`src/rtl/uart_loader_pkg.sv`:
```
// Shared types for the UART program loader: FSM state encoding, word type
// and the number of bytes per image word.
package uart_loader_pkg;

    typedef enum logic [2:0] {
        IDLE,
        LEN,
        DATA,
        SUM,
        DONE,
        ERROR
    } loader_state_t;

    localparam int WORD_BYTES = 4;

    typedef logic [31:0] word_t;

endpackage

```
`src/rtl/uart_loader_if.sv`:
```
// Byte-stream input and instruction-memory write port of the program loader.
// The master side is the loader; the slave side is the UART/memory environment.
interface uart_loader_if #(
    parameter int ADDR_WIDTH = 12
);
    import uart_loader_pkg::*;

    logic [7:0]            byte_data;
    logic                  byte_ready;
    logic                  byte_take;
    logic                  mem_we;
    logic [ADDR_WIDTH-1:0] mem_addr;
    word_t                 mem_wdata;

    modport master (
        input  byte_data,
        input  byte_ready,
        output byte_take,
        output mem_we,
        output mem_addr,
        output mem_wdata
    );

    modport slave (
        output byte_data,
        output byte_ready,
        input  byte_take,
        input  mem_we,
        input  mem_addr,
        input  mem_wdata
    );
endinterface

```
`src/rtl/uart_byte_packer.sv`:
```
// Packs big-endian bytes into 32-bit words. The completed word is presented
// combinationally together with word_valid while the 4th byte is accepted, so
// the consumer can register it on the same edge that consumes that byte.
module uart_byte_packer
    import uart_loader_pkg::*;
(
    input  logic       clk,
    input  logic       reset,
    input  logic       clear,
    input  logic       in_valid,
    input  logic [7:0] in_data,
    output word_t      word,
    output logic       word_valid
);
    logic [23:0] shift_q;
    logic [1:0]  cnt_q;

    assign word       = {shift_q, in_data};
    assign word_valid = in_valid && (cnt_q == 2'(WORD_BYTES - 1));

    // Shift in accepted bytes; the byte counter wraps 3->0 on word completion.
    always_ff @(posedge clk) begin
        if (reset || clear) begin
            shift_q <= '0;
            cnt_q   <= '0;
        end else if (in_valid) begin
            shift_q <= word[23:0];
            cnt_q   <= cnt_q + 2'd1;
        end
    end
endmodule

```
`src/rtl/uart_program_loader.sv`:
```
// Loads a program image (length word N, then N big-endian data words) from the
// UART receive stream into instruction memory. Optional feature macro:
// UART_LOADER_CHECKSUM_EN adds a trailing checksum word (sum of data words
// modulo 2**32) that must match for the load to end in DONE.
module uart_program_loader
    import uart_loader_pkg::*;
#(
    parameter int                    ADDR_WIDTH = 12,
    parameter logic [ADDR_WIDTH-1:0] BASE_ADDR  = '0
) (
    input  logic          clk,
    input  logic          reset,
    input  logic          start,
    uart_loader_if.master bus,
    output logic          busy,
    output logic          done,
    output logic          error
);
    localparam logic [32:0] CAPACITY = 33'(1) << ADDR_WIDTH;

    loader_state_t         state_q, state_d;
    word_t                 word;
    logic                  word_valid;
    logic                  accept;
    logic                  last_word;
    logic [ADDR_WIDTH:0]   len_q;
    logic [ADDR_WIDTH:0]   cnt_q;
    logic [ADDR_WIDTH-1:0] addr_q;
    logic                  we_p1;
    word_t                 wdata_p1;
`ifdef UART_LOADER_CHECKSUM_EN
    word_t                 sum_q;
`endif

    assign busy   = (state_q == LEN) || (state_q == DATA) || (state_q == SUM);
    assign done   = (state_q == DONE);
    assign error  = (state_q == ERROR);
    assign accept = bus.byte_ready && busy;

    assign bus.byte_take = accept;
    assign bus.mem_we    = we_p1;
    assign bus.mem_addr  = addr_q;
    assign bus.mem_wdata = wdata_p1;

    // cnt_q counts words already captured, so this word is the Nth one.
    assign last_word = ((cnt_q + (ADDR_WIDTH + 1)'(1)) == len_q);

    // Packer is held clear whenever no load is running, dropping partial words.
    uart_byte_packer u_packer (
        .clk        (clk),
        .reset      (reset),
        .clear      (!busy),
        .in_valid   (accept),
        .in_data    (bus.byte_data),
        .word       (word),
        .word_valid (word_valid)
    );

    // State register.
    always_ff @(posedge clk) begin
        if (reset) state_q <= IDLE;
        else       state_q <= state_d;
    end

    // Next-state logic; IDLE falls straight into LEN so the core boots after reset.
    always_comb begin
        state_d = state_q;
        case (state_q)
            IDLE: state_d = LEN;
            LEN: begin
                if (word_valid) begin
                    if (word == '0)                   state_d = DONE;
                    else if ({1'b0, word} > CAPACITY) state_d = ERROR;
                    else                              state_d = DATA;
                end
            end
            DATA: begin
                if (word_valid && last_word) begin
`ifdef UART_LOADER_CHECKSUM_EN
                    state_d = SUM;
`else
                    state_d = DONE;
`endif
                end
            end
`ifdef UART_LOADER_CHECKSUM_EN
            SUM: begin
                if (word_valid) state_d = (word == sum_q) ? DONE : ERROR;
            end
`endif
            DONE, ERROR: begin
                if (start) state_d = LEN;
            end
            default: state_d = IDLE;
        endcase
    end

    // Length latch, word counter, write stage and address; address advances after each write.
    always_ff @(posedge clk) begin
        if (reset) begin
            len_q    <= '0;
            cnt_q    <= '0;
            addr_q   <= BASE_ADDR;
            we_p1    <= 1'b0;
            wdata_p1 <= '0;
`ifdef UART_LOADER_CHECKSUM_EN
            sum_q    <= '0;
`endif
        end else begin
            we_p1 <= (state_q == DATA) && word_valid;
            if (state_q == LEN && word_valid) len_q <= word[ADDR_WIDTH:0];
            if (state_q == DATA && word_valid) begin
                wdata_p1 <= word;
                cnt_q    <= cnt_q + (ADDR_WIDTH + 1)'(1);
`ifdef UART_LOADER_CHECKSUM_EN
                sum_q    <= sum_q + word;
`endif
            end
            if (!busy) begin
                cnt_q  <= '0;
                addr_q <= BASE_ADDR;
`ifdef UART_LOADER_CHECKSUM_EN
                sum_q  <= '0;
`endif
            end else if (we_p1) begin
                addr_q <= addr_q + ADDR_WIDTH'(1);
            end
        end
    end
endmodule

```
`src/flat_wrapper.sv`:
```
// flat-port wrapper written by rule: the top's interface ports become plain ports
module uart_program_loader_flat import uart_loader_pkg::*;
#(
    parameter int                    ADDR_WIDTH = 12,
    parameter logic [ADDR_WIDTH-1:0] BASE_ADDR  = '0
)
  (clk, reset, start, busy, done, error, bus_byte_data, bus_byte_ready, bus_byte_take, bus_mem_we, bus_mem_addr, bus_mem_wdata);
  uart_loader_if #(.ADDR_WIDTH(ADDR_WIDTH)) bus_i ();
  input  logic clk;
  input  logic reset;
  input  logic start;
  output logic busy;
  output logic done;
  output logic error;
  input wire logic [$bits(bus_i.byte_data)-1:0] bus_byte_data;
  input wire logic [$bits(bus_i.byte_ready)-1:0] bus_byte_ready;
  output wire logic [$bits(bus_i.byte_take)-1:0] bus_byte_take;
  output wire logic [$bits(bus_i.mem_we)-1:0] bus_mem_we;
  output wire logic [$bits(bus_i.mem_addr)-1:0] bus_mem_addr;
  output wire logic [$bits(bus_i.mem_wdata)-1:0] bus_mem_wdata;
  assign bus_i.byte_data = bus_byte_data;
  assign bus_i.byte_ready = bus_byte_ready;
  assign bus_byte_take = bus_i.byte_take;
  assign bus_mem_we = bus_i.mem_we;
  assign bus_mem_addr = bus_i.mem_addr;
  assign bus_mem_wdata = bus_i.mem_wdata;
  uart_program_loader #(.ADDR_WIDTH(ADDR_WIDTH), .BASE_ADDR(BASE_ADDR)) u_core (.clk(clk), .reset(reset), .start(start), .bus(bus_i), .busy(busy), .done(done), .error(error));
endmodule
```
`config.mk`:
```
export PLATFORM = asap7
export DESIGN_NAME = uart_program_loader_flat
export DESIGN_NICKNAME = d
export VERILOG_FILES = /design/src/rtl/uart_loader_pkg.sv /design/src/rtl/uart_loader_if.sv /design/src/rtl/uart_byte_packer.sv /design/src/rtl/uart_program_loader.sv /design/src/flat_wrapper.sv
export SDC_FILE = /design/constraint.sdc
export NUM_CORES = 1
export LEC_CHECK = 0
export BUFFER_PORTS_ARGS = -buffer_cell BUFx2_ASAP7_75t_R
export CAP_MARGIN = 40
export CORE_MARGIN = 0.5
export CORE_UTILIZATION = 47
export CORNER = WC
export CTS_CLUSTER_DIAMETER = 15
export DETAILED_ROUTE_END_ITERATION = 7
export PLACE_DENSITY = 0.65
export RECOVER_POWER = 25
export SYNTH_ARGS = -nofsm -noshare
export SYNTH_HDL_FRONTEND = slang
export SYNTH_SLANG_ARGS = --single-unit
```
`constraint.sdc`:
```
# times in ps, capacitances in fF
create_clock -name clk -period 660 [get_ports clk]
set_input_delay 99 -clock clk [delete_from_list [all_inputs] [get_ports clk]]
set_output_delay 99 -clock clk [all_outputs]
set_load 10 [all_outputs]
```
=== Word-level counts from Yosys, hierarchy flattened ===
Index checks and enable logic that the tools add are counted.

* Add/sub/neg operators: 3
* Multipliers: 0
* Divide/modulo/power cells: 0
* Order comparisons: 1
* Eq/ne operators: 10
* Shifts and indexed selects: 0
* Muxes and demuxes: 6
* Bitwise gates (word level): 1
* Reductions and logical operators: 14

{| class="wikitable"
|+ Operators with widths
! operator !! count
|-
| $gt A32 B13 Y1 const B || 1
|-
| $logic_not A32 Y1 || 1
|-
| $mux W3 || 5
|-
| $add A13 B1 Y13 const B || 1
|-
| $eq A13 B13 Y1 || 1
|-
| $add A12 B1 Y12 const B || 1
|-
| $pmux W3 S4 || 1
|-
| $eq A3 B2 Y1 const B || 2
|-
| $eq A3 B3 Y1 const B || 2
|-
| $logic_and A1 B1 Y1 || 5
|-
| $ne A2 B2 Y1 const B || 2
|-
| $reduce_or A2 Y1 || 2
|-
| $eq A3 B1 Y1 const B || 1
|-
| $logic_not A3 Y1 || 1
|-
| $logic_or A1 B1 Y1 || 3
|-
| $reduce_and A3 Y1 || 1
|-
| $add A2 B1 Y2 const B || 1
|-
| $eq A2 B2 Y1 const B || 1
|-
| $ne A2 B1 Y1 const B || 1
|-
| $logic_not A1 Y1 || 1
|-
| $not A1 Y1 || 1
|}

* Register bits: 100
* Bits in latches: 0
* RAM bits: 0
* Bits in read-only memories: 0
* Input bits: 12
* Output and inout port bits: 49
* Word-level logic and storage cells: 43
* Memories: 0

=== Longest topological paths before layout ===
Gate-level depths: netlist of run 1.

* Depth in word-level cells: 8
* Depth in mapped cells: 9
* Gate-level depth less buffers: 7

=== By module ===
A second synthesis of run 1 with hierarchy kept.

* Cells, all modules: 596
* Area total of the unflattened synthesis: 74.591 um2

{| class="wikitable"
|+ Modules (own cells, without submodules)
! module !! instances !! cells each !! area each (um2) !! seq. area each (um2)
|-
| uart_program_loader || 1 || 449 || 55.273 || 21.578
|-
| uart_byte_packer || 1 || 147 || 19.318 || 7.582
|}

=== Worst setup path before layout of run 1 ===
OpenSTA, ideal clock, no wires.

* Path type: reg2reg
* Start point: register u_core.cnt_q[2]
* End point: register u_core.state_q[2]
* Library setup time: 27.3 ps
* Arrival: 528.7 ps
* Required time: 632.7 ps
* Path slack: 104.0 ps
* Stages on the path, launching flop included: 10
* Buffers on the path: 2
* Period minus slack after synthesis: 556.0 ps
* Cell sequence: DFFHQNx1 -> OR5x2 -> OR4x1 -> BUFx6f -> OA21x2 -> OR4x1 -> AO221x1 -> OAI21x1 -> OA211x2 -> BUFx3

* Longest elaborated chain between the ends: 5

{| class="wikitable"
|+ Ends and longest elaborated chain
! element !! RTL line !! RTL
|-
| start, declared || uart_program_loader.sv:27 || <nowiki>logic [ADDR_WIDTH:0] cnt_q;</nowiki>
|-
| start signal, assigned || uart_program_loader.sv:114 || <nowiki>cnt_q <= cnt_q + (ADDR_WIDTH + 1)'(1);</nowiki>
|-
| $add A13 B1 Y13 || uart_program_loader.sv:46 || <nowiki>assign last_word = ((cnt_q + (ADDR_WIDTH + 1)'(1)) == len_q);</nowiki>
|-
| $eq A13 B13 Y1 || uart_program_loader.sv:46 ||
|-
| $logic_and A1 B1 Y1 || uart_program_loader.sv:78 || <nowiki>if (word_valid && last_word) begin</nowiki>
|-
| $ne A2 B2 Y1 (no line) || -- ||
|-
| $reduce_and A3 Y1 (no line) || -- ||
|-
| end signal, assigned || uart_program_loader.sv:62 || <nowiki>else state_q <= state_d;</nowiki>
|-
| end, declared || uart_program_loader.sv:21 || <nowiki>loader_state_t state_q, state_d;</nowiki>
|}

Every way passes these cells.
A chain may end at the register's enable or synchronous reset.

=== Final worst setup path of run 1 ===
* Start point: register u_core.state_q[1]
* End point: register u_core.len_q[1]

* Longest elaborated chain between the ends: 6
* Elaborated cells on any way between the ends: 8
* Classes of those cells: 3 x eq/ne; 5 x reduce/logical

{| class="wikitable"
|+ Ends and longest elaborated chain
! element !! RTL line !! RTL
|-
| $eq A3 B1 Y1 / $eq A3 B2 Y1 (equally long branches) || uart_program_loader.sv:35, uart_program_loader.sv:111 ||
|-
| $logic_or A1 B1 Y1 (2 in a row) || uart_program_loader.sv:35 || <nowiki>assign busy = (state_q == LEN) || (state_q == DATA) || (state_q == SUM);</nowiki>
|-
| $logic_and A1 B1 Y1 || uart_program_loader.sv:38 || <nowiki>assign accept = bus.byte_ready && busy;</nowiki>
|-
| $logic_and A1 B1 Y1 || uart_byte_packer.sv:19 || <nowiki>assign word_valid = in_valid && (cnt_q == 2'(WORD_BYTES - 1));</nowiki>
|-
| $logic_and A1 B1 Y1 (*) || uart_program_loader.sv:111 || <nowiki>if (state_q == LEN && word_valid) len_q <= word[ADDR_WIDTH:0];</nowiki>
|-
| end signal, assigned || uart_program_loader.sv:111 ||
|-
| end, declared || uart_program_loader.sv:26 || <nowiki>logic [ADDR_WIDTH:0] len_q;</nowiki>
|}

Every way passes the cells marked *; elsewhere a longest branch is shown, timed or not.

==> flow_summary.toml, run 1 <==
[outcome]
status = "completed"

[sta]
fin_setup_tns_ps = 0
finalSetupViolations = 0
fmax_mhz = 1690
report.final.slew_viol_count = 0
timing.final.hold_violations = 0
min_period_over_period = 0.894
clock_skew_ps = 6.61
min_period_ps = 590
setup_slack_ps = 69.9
slew_headroom = 0.166
rsz0062_at_grt = "false"
tightest_slew_ps = 267

[placed_design]
port-buffer-count = 60
post-place-ws_ps = 75.1
gp_congestion = 0.538
dpl.hpwl_um = 851
place_inst = 644

[power_and_ir_drop]
power_frac_seq = 0.519
p_comb_frac = 0.220
peakVddDrop_uv = 1130
p_clk_frac = 0.262
p_int_uw = 212
p_switching_uw = 91.9
powerDensity_nw_per_um2 = 4140
netSwitchingFraction = 0.301
p_leak_uw = 1.01
power_uw = 305

[cells_and_area]
area_growth_pct = 2.20
layout.nets = 577
n_antenna_cell = 0
layout_commonest_cell = "DFFHQNx1"
drive_above_1_share = 0.360
stdcell_count = 659
final_cell_mix = "DFFHQNx1 (100), INVx1 (79), OA211x2 (72), BUFx2 (67), NAND2x1 (62)"
register_area_sq_um = 29.2
multi_input_area_sq_um = 31.7
nFillCells = 801

[grt]
grt_pass1_wl_mm = 2.01
grt_pass1_vias = 4216
overflow = 0
grt_usage = 0.0871
grt_max_degree = 49

[yosys]
syn-instance-count = 590
synth_fa_ha_area_frac = 0
synth_top_area_frac = 0.404
async_reset_ff_frac = 0
synth_comb_area_leader = "simple AND/OR/NAND/NOR gates"
ys_warn_count = 1
avgSynthCellArea_sq_um = 0.122
synth-xor-area-share = 0.0469
yosysSeqAreaShare = 0.404
syn_area_sq_um = 72.1
synth-compound-area-share = 0.193
synth_ff_type = "DFFHQNx1"
yosys.area.top_type = "DFFHQNx1"
synthTopCellsByArea = "DFFHQNx1 (40%), OA211x2 (12%), BUFx2 (10%)"
yosys.cell_types.count = 33
synthSimpleGateAreaFrac = 0.200
synth_nets = 602
synth_seq_cells = 100

[cts]
insertion_delay_ps = 97
cts_tree = "done"
cts_resized = 0
root_buffer = "BUFx4"
clock-sinks = 100
cts_buffers = 9
clkSlewWorstSetupHoldPaths_ps = 41
postCtsSetupBuffers = 0
holdBufCountCts = 0
clockBufferDepth = 2
cts_max_level = 3

[die]
die_area_sq_um = 179
die_w_um = 13.4
core.rowCount = 45
core_area_sq_um = 150
start_util = 0.482
num_io_pins = 61
die_h_um = 13.4

[drt]
firstDrtPassIters = 4
vias = 4531
drtIter0Drc = 167
ant_nets = 0
route.detailed.drc = 0
via_per_inst = 6.88
avgRoutedWirePerCell_um = 1.85
routed_wl_mm = 1.22

[critical_path]
worstReg2RegStart = "u_core.state_q[1]"
crit_fanout = 27
required_ps = 735
cp.arrival_ps = 665
endpoint_kind = "register"
cp-start-kind = "register"
crit_type = "reg2reg"
r2r_cells = 6
crit_path_start = "u_core.state_q[1]"

[hold_path]
worstHoldPathCells = 2
hold_class = "in2reg"
hp-start = "reset"

[job]
drv_cap = 0
-- path summary, 6_finish.rpt --
path,to,slack (ps)
worst max register to register,u_core.len_q[1],70
worst max-delay path,u_core.len_q[1],70
worst min-delay path,u_core.state_q[0],20
worst min register to register,u_core.bus.mem_addr[2],104
-- per-stage QoR --
stage	utilization	hold slack [ps]	instance area (sq um)
3_3_place_gp	0.481	102	72.0
5_1_grt	0.493	13.3	73.7
6_report	0.493	19.6	73.7
2_1_floorplan	-	90.3	72.1
3_5_place_dp	0.481	103	72.0
4_1_cts	0.493	17.1	73.7
-- cell type report --
type	instances	share of cell area
timing repair buffer	68	0.0676
multi-input combinational	306	0.430
tap	90	0.0356
sequential	100	0.396
clock inverter	2	0.00257
clock buffer	13	0.0206
inverter	80	0.0477
-- synthesized netlist by cell type, types with 2 or more instances --
cell type	instances
NOR3x1	2
XNOR2x2	11
OR2x4	2
OAI21x1	5
AND3x1	26
BUFx6f	2
NOR2x1	4
AND5x1	3
AND4x1	5
AOI21x1	2
NAND2x1	62
OR4x1	9
DFFHQNx1	100
AO21x1	40
OA211x2	72
INVx1	80
OR2x2	7
XOR2x2	9
OR3x1	17
BUFx2	101
OR5x2	2
OR5x1	3
AO221x1	2
OA21x2	4
AND2x2	12
-- sequential cells by signal (all words and copies together), names as in the netlist --
signal                   count
u_core.bus.mem_wdata        32
u_core.bus.mem_we            1
u_core.u_packer.cnt_q        2
u_core.cnt_q                13
u_core.state_q               3
u_core.bus.mem_addr         12
u_core.u_packer.shift_q     24
u_core.len_q                13
-- power by group through the flow --
stage | registers, uW | clock network [uW] | logic (uW)
after global placement | 164 | 0 | 67.1
after CTS | 158 | 81.2 | 67.6
final | 158 | 79.9 | 67.0
after detailed placement | 165 | 0 | 67.3
after floorplan | 163 | 0 | 65.1
after global routing | 159 | 85.4 | 71.1
-- cells by family after synthesis --
family,after synthesis
compound gates,129
xor+xnor,21
buf+inv,184
flops,100
simple gates,156
-- routing by layer --
metal | up-vias | global-route usage | routed length, um
M6 | 0 | 0 | 0
M3 | 209 | 0.158 | 553
M2 | 2441 | 0.218 | 541
M4 | 35 | 0.0228 | 97
M5 | 0 | 0.0296 | 29
M1 | 1846 | - | -
M7 | - | 0 | 0
-- critical path, stage by stage, from the launching register on --
cell and delay, ps:
DFFHQNx1 122, NAND2x1 42, AND5x1 85, BUFx2 97
NAND2x1 120, NAND2x1 44, OA211x2 48
(Power assumes the default switching activity.)
==> inputs of run 2 (changes only) <==
--- a/config.mk
+++ b/config.mk
@@ -7,12 +7,15 @@
 export LEC_CHECK = 0
 export BUFFER_PORTS_ARGS = -buffer_cell BUFx2_ASAP7_75t_R
 export CAP_MARGIN = 40
+export CELL_PAD_IN_SITES_DETAIL_PLACEMENT = 0
+export CELL_PAD_IN_SITES_GLOBAL_PLACEMENT = 1
+export CORE_ASPECT_RATIO = 0.9
 export CORE_MARGIN = 0.5
-export CORE_UTILIZATION = 47
+export CORE_UTILIZATION = 46
 export CORNER = WC
 export CTS_CLUSTER_DIAMETER = 15
 export DETAILED_ROUTE_END_ITERATION = 7
-export PLACE_DENSITY = 0.65
+export PLACE_DENSITY = 0.78
 export RECOVER_POWER = 25
 export SYNTH_ARGS = -nofsm -noshare
 export SYNTH_HDL_FRONTEND = slang
==> run 2 against run 1 <==
Net effect: total power rose by 2.8%; via count is 0.86% higher; register-to-register slack got worse by 3 ps; core utilization down 0.70 points; combinational power up 0.7%; largest cell class unchanged; non-clock buffer count increased by 2; global-route usage shrank 0.18 points; worst hold slack improved by 2.6 ps; sequential power barely moved; cell count fell by 0.15%; clock skew rose by 0.80 ps; maximum frequency fell by 0.44%.
==> flow_summary.toml, run 2 (same netlist as run 1, synthesis figures left out) <==
[die]
die_area_sq_um = 183
die_w_um = 14.2
num_io_pins = 61
core_area_sq_um = 152
core.rowCount = 43
die_h_um = 12.9
start_util = 0.473

[sta]
fmax_mhz = 1690
clock_skew_ps = 7.41
finalSetupViolations = 0
min_period_over_period = 0.898
report.final.slew_viol_count = 0
tightest_slew_ps = 268
rsz0062_at_grt = "false"
fin_setup_tns_ps = 0
slew_headroom = 0.162
timing.final.hold_violations = 0
min_period_ps = 593

[critical_path]
crit_cells = 6
cp.arrival_ps = 667
crit_fanout = 25
worstReg2RegStart = "u_core.state_q[1]"
cpPeakStageDelay_ps = 123
r2r_cells = 6
crit_type = "reg2reg"
crit_path_cell_trace = "NAND2x1, AND5x1, BUFx2, NAND2x1, NAND2x1, OA211x2"
worst-r2r-setup-slack_ps = 67
cp-start-kind = "register"
crit_path_start = "u_core.state_q[1]"
endpoint_kind = "register"
path_buf_inv = 1
cpMostUsedCell = "NAND2x1"
worstSetupEndpoint = "u_core.len_q[2]"
cp_top_family = "simple AND/OR/NAND/NOR gates"
slowest_stage = "DFFHQNx1"
required_ps = 734
r2r-end = "u_core.len_q[2]"

[power_and_ir_drop]
peakVddDrop_uv = 1580
powerDensity_nw_per_um2 = 4240
p_leak_uw = 1.02

[cts]
cts_buffers = 9
insertion_delay_ps = 98
holdBufCountCts = 0
postCtsSetupBuffers = 0
cts_tree = "done"
root_buffer = "BUFx4"
clock-sinks = 100
clkSlewWorstSetupHoldPaths_ps = 42
cts_resized = 0
cts_max_level = 3
clockBufferDepth = 2

[drt]
avgRoutedWirePerCell_um = 1.86
ant_nets = 0
vias = 4570
firstDrtPassIters = 4
drtIter0Drc = 121
routed_wl_mm = 1.22
route.detailed.drc = 0
via_per_inst = 6.95

[placed_design]
gp_congestion = 0.553
dpl.hpwl_um = 856
dpl_cell_area_sq_um = 72.0
port-buffer-count = 60

[cells_and_area]
utilization = 0.486
area_growth_pct = 2.61
drive_above_1_share = 0.364
largest_reg_flops = 32
final_cell_mix = "DFFHQNx1 (100), INVx1 (79), OA211x2 (72), BUFx2 (70), NAND2x1 (62)"
design_area_sq_um = 74.0
layout_commonest_cell = "DFFHQNx1"
nFillCells = 811
n_antenna_cell = 0
layout.nets = 579

[grt]
grt_usage = 0.0853
grt_pass1_wl_mm = 1.98
grt_pass1_vias = 4163
overflow = 0
grt_max_degree = 49

[hold_path]
hold_class = "in2reg"

[outcome]
status = "completed"

[job]
drv_cap = 0
-- run 2: cell count changes in the layout (fill, tap and decap cells not counted) --
cell,before,now
BUFx3,2,0
INVx6,1,0
INVx3,1,3
INVx5,0,1
BUFx24,0,1
BUFx2,67,70
BUFx10,2,1
-- run 2: report_power, final --
group | total, uW | leakage (uW) | internal (uW) | switching [uW]
clock network | 87.9 | 0.0358 | 40.6 | 47.3
logic | 67.5 | 0.732 | 27.6 | 39.1
registers | 158 | 0.253 | 151 | 7.14
-- run 2: metrics by stage --
stage / power (uW) / hold WS [ps] / std cells / setup slack, ps
2_1_floorplan: 228 / 90.3 / 590 / 104
3_3_place_gp: 231 / 102 / 642 / 103
3_5_place_dp: 232 / 102 / 642 / 84.8
4_1_cts: 315 / 17.4 / 658 / 78.7
5_1_grt: 323 / 14.7 / 658 / 50.2
6_report: 314 / 22.2 / 658 / 67.3
-- run 2: layout make-up --
type | instances | area [sq um] | share of cell area
multi-input cells | 306 | 31.7 | 0.429
flip-flops and latches | 100 | 29.2 | 0.394
repair buffers | 70 | 5.10 | 0.0690
inverters | 80 | 3.51 | 0.0475
well taps | 86 | 2.51 | 0.0339
clock buffers | 12 | 1.68 | 0.0227
clock inverters | 4 | 0.321 | 0.00433
-- run 2: layer usage --
layer | share of wire | track usage | vias to the layer above | wire length (um)
M1 | - | - | 1850 | -
M2 | 0.43 | 0.204 | 2500 | 529
M3 | 0.47 | 0.163 | 187 | 573
M4 | 0.075 | 0.0262 | 33 | 92
M5 | 0.023 | 0.0236 | 0 | 28
M6 | 0 | 0 | 0 | 0
M7 | 0 | 0 | - | 0
-- run 2: worst min path at each step --
stage                                       start  depth (start not counted)  slack, ps                       to
after floorplan                             reset                          1         90        u_core.state_q[0]
after global placement     u_core.bus.mem_addr[4]                          2        102   u_core.bus.mem_addr[4]
after detailed placement  u_core.bus.mem_addr[10]                          2        102  u_core.bus.mem_addr[10]
after CTS                                   reset                          2         17        u_core.state_q[0]
after global routing                        reset                          2         15        u_core.state_q[0]
final                                       reset                          2         22        u_core.state_q[0]
==> inputs of run 3 (changes only) <==
--- a/config.mk
+++ b/config.mk
@@ -15,6 +15,7 @@
 export CORNER = WC
 export CTS_CLUSTER_DIAMETER = 15
 export DETAILED_ROUTE_END_ITERATION = 7
+export GPL_TIMING_DRIVEN = 0
 export PLACE_DENSITY = 0.78
 export RECOVER_POWER = 25
 export SYNTH_ARGS = -nofsm -noshare
==> run 3 against run 2 <==
Net effect: maximum frequency grew 1.6%; core utilization grew 4.8 points; critical path depth grew 3; clock skew shrank 0.60 ps; global-route usage grew 0.89 points; worst setup slack gained 9.6 ps; worst hold slack lost 5.4 ps.
==> flow_summary.toml, run 3 (same netlist as run 1, synthesis figures left out) <==
[sta]
fmax_mhz = 1710
report.final.slew_viol_count = 0
min_period_ps = 583
hold_slack_ps = 16.8
tightest_slew_ps = 133
timing.final.hold_violations = 0
min_period_over_period = 0.884
rsz0062_at_grt = "false"
clock_skew_ps = 6.81
fin_setup_tns_ps = 0
finalSetupViolations = 0
slew_headroom = 0.585

[critical_path]
worstReg2RegStart = "u_core.cnt_q[2]"
crit_fanout = 7
r2r_cells = 9
cp_top_family = "simple AND/OR/NAND/NOR gates"
r2r-end = "u_core.state_q[2]"
cp-start-kind = "register"
cpPeakStageDelay_ps = 111
path_buf_inv = 2
endpoint_kind = "register"
cpMostUsedCell = "OR4x1"
cp.arrival_ps = 662
worst-r2r-setup-slack_ps = 77
crit_type = "reg2reg"
required_ps = 739
slowest_stage = "OR5x2"
crit_path_cell_trace = "OR5x2, OR4x1, BUFx6f, OA21x2, OR4x1, AO221x1, OAI21x1, OA211x2, BUFx3"

[drt]
dr.max_layer_used = "M5"
wl_m4_um = 104
avgRoutedWirePerCell_um = 1.82
via_per_inst = 6.65
firstDrtPassIters = 3
ant_nets = 0
wl_m2_um = 603
drtIter0Drc = 91
vias = 4993
routed_wl_mm = 1.37
m3WireLength_um = 634
route.detailed.drc = 0

[cells_and_area]
nFillCells = 845
layout.nets = 672
n_antenna_cell = 0
largest_reg_flops = 32
register_area_sq_um = 29.2
area_growth_pct = 12.7
final_cell_mix = "BUFx2 (161), DFFHQNx1 (100), INVx1 (80), OA211x2 (72), NAND2x1 (62)"
multi_input_area_sq_um = 31.7
layout_commonest_cell = "BUFx2"
drive_above_1_share = 0.451

[die]
num_io_pins = 61
die_w_um = 14.2
core_area_sq_um = 152
die_area_sq_um = 183
core.rowCount = 43
start_util = 0.473
die_h_um = 12.9

[cts]
postCtsSetupBuffers = 0
cts_buffers = 9
cts_max_level = 3
clock-sinks = 100
insertion_delay_ps = 97
root_buffer = "BUFx4"
holdBufCountCts = 0
cts_resized = 0
clkSlewWorstSetupHoldPaths_ps = 45
clockBufferDepth = 2
cts_tree = "done"

[grt]
grt_usage = 0.0942
grt_pass1_wl_mm = 2.16
grt_pass1_vias = 4593
overflow = 0
grt_max_degree = 17

[hold_path]
hp-start = "reset"
worstHoldPathCells = 2
holdPathEnd = "u_core.state_q[0]"
hold_class = "in2reg"

[placed_design]
gp_congestion = 0.541
dpl.hpwl_mm = 1.03
port-buffer-count = 59

[power_and_ir_drop]
powerDensity_nw_per_um2 = 4100
peakVddDrop_uv = 1710
p_leak_uw = 1.22

[job]
drv_cap = 0

[outcome]
status = "completed"
[run 3: cell types whose count changed in the layout (fill, tap and decap cells not counted), sizes merged]
| cell | previous run | this run |
|---|---|---|
| BUF | 82 | 176 |
| INV | 84 | 83 |
[run 3: worst max path at each step]
| stage | from | end | slack (ps) | depth (start not counted) |
|---|---|---|---|---|
| after floorplan | u_core.cnt_q[2] | u_core.state_q[2] | 104 | 9 |
| after global placement | u_core.cnt_q[2] | u_core.state_q[2] | 85 | 9 |
| after detailed placement | u_core.cnt_q[2] | u_core.state_q[2] | 80 | 9 |
| after CTS | u_core.cnt_q[2] | u_core.state_q[2] | 76 | 9 |
| after global routing | u_core.cnt_q[0] | u_core.state_q[2] | 62 | 9 |
| final | u_core.cnt_q[2] | u_core.state_q[2] | 77 | 9 |
[run 3: layout make-up]
cell class / instances / share of cell area
inverter: 80 / 0.0431
buffer: 104 / 0.0953
sequential: 100 / 0.359
clock buffer: 13 / 0.0255
tap: 86 / 0.0309
clock inverter: 3 / 0.00305
timing repair buffer: 59 / 0.0529
multi-input combinational: 306 / 0.390
[run 3: per-layer routing]
metal | up-vias | global-route usage
M7 | - | 0
M1 | 2036 | -
M5 | 0 | 0.0204
M6 | 0 | 0
M4 | 33 | 0.0295
M2 | 2711 | 0.229
M3 | 213 | 0.181
[run 3: report_power, final]
group          switching, uW  leakage (uW)  internal [uW]
registers               6.39         0.253            151
logic                   42.5         0.926           33.9
clock network           47.7        0.0437           50.9
total                   96.6          1.22            236
[run 3: metrics by stage]
| step | worst slack (ps) | utilization | total power (uW) | instances | area (sq um) |
|---|---|---|---|---|---|
| final | 76.9 | 0.533 | 334 | 751 | 81.3 |
| after global routing | 61.7 | 0.533 | 344 | 751 | 81.3 |
| after CTS | 76.2 | 0.533 | 335 | 751 | 81.3 |
| after detailed placement | 80.3 | 0.518 | 241 | 735 | 78.9 |
| after global placement | 84.8 | 0.518 | 241 | 735 | 78.9 |
| after floorplan | 104 | - | 228 | 590 | 72.1 |
[run 3: worst register-to-register path, stage by stage (launching register included)]
cell and delay [ps]:
DFFHQNx1 109, OR5x2 111, OR4x1 69, BUFx6f 35
OA21x2 42, OR4x1 54, AO221x1 55, OAI21x1 24
OA211x2 43, BUFx3 24
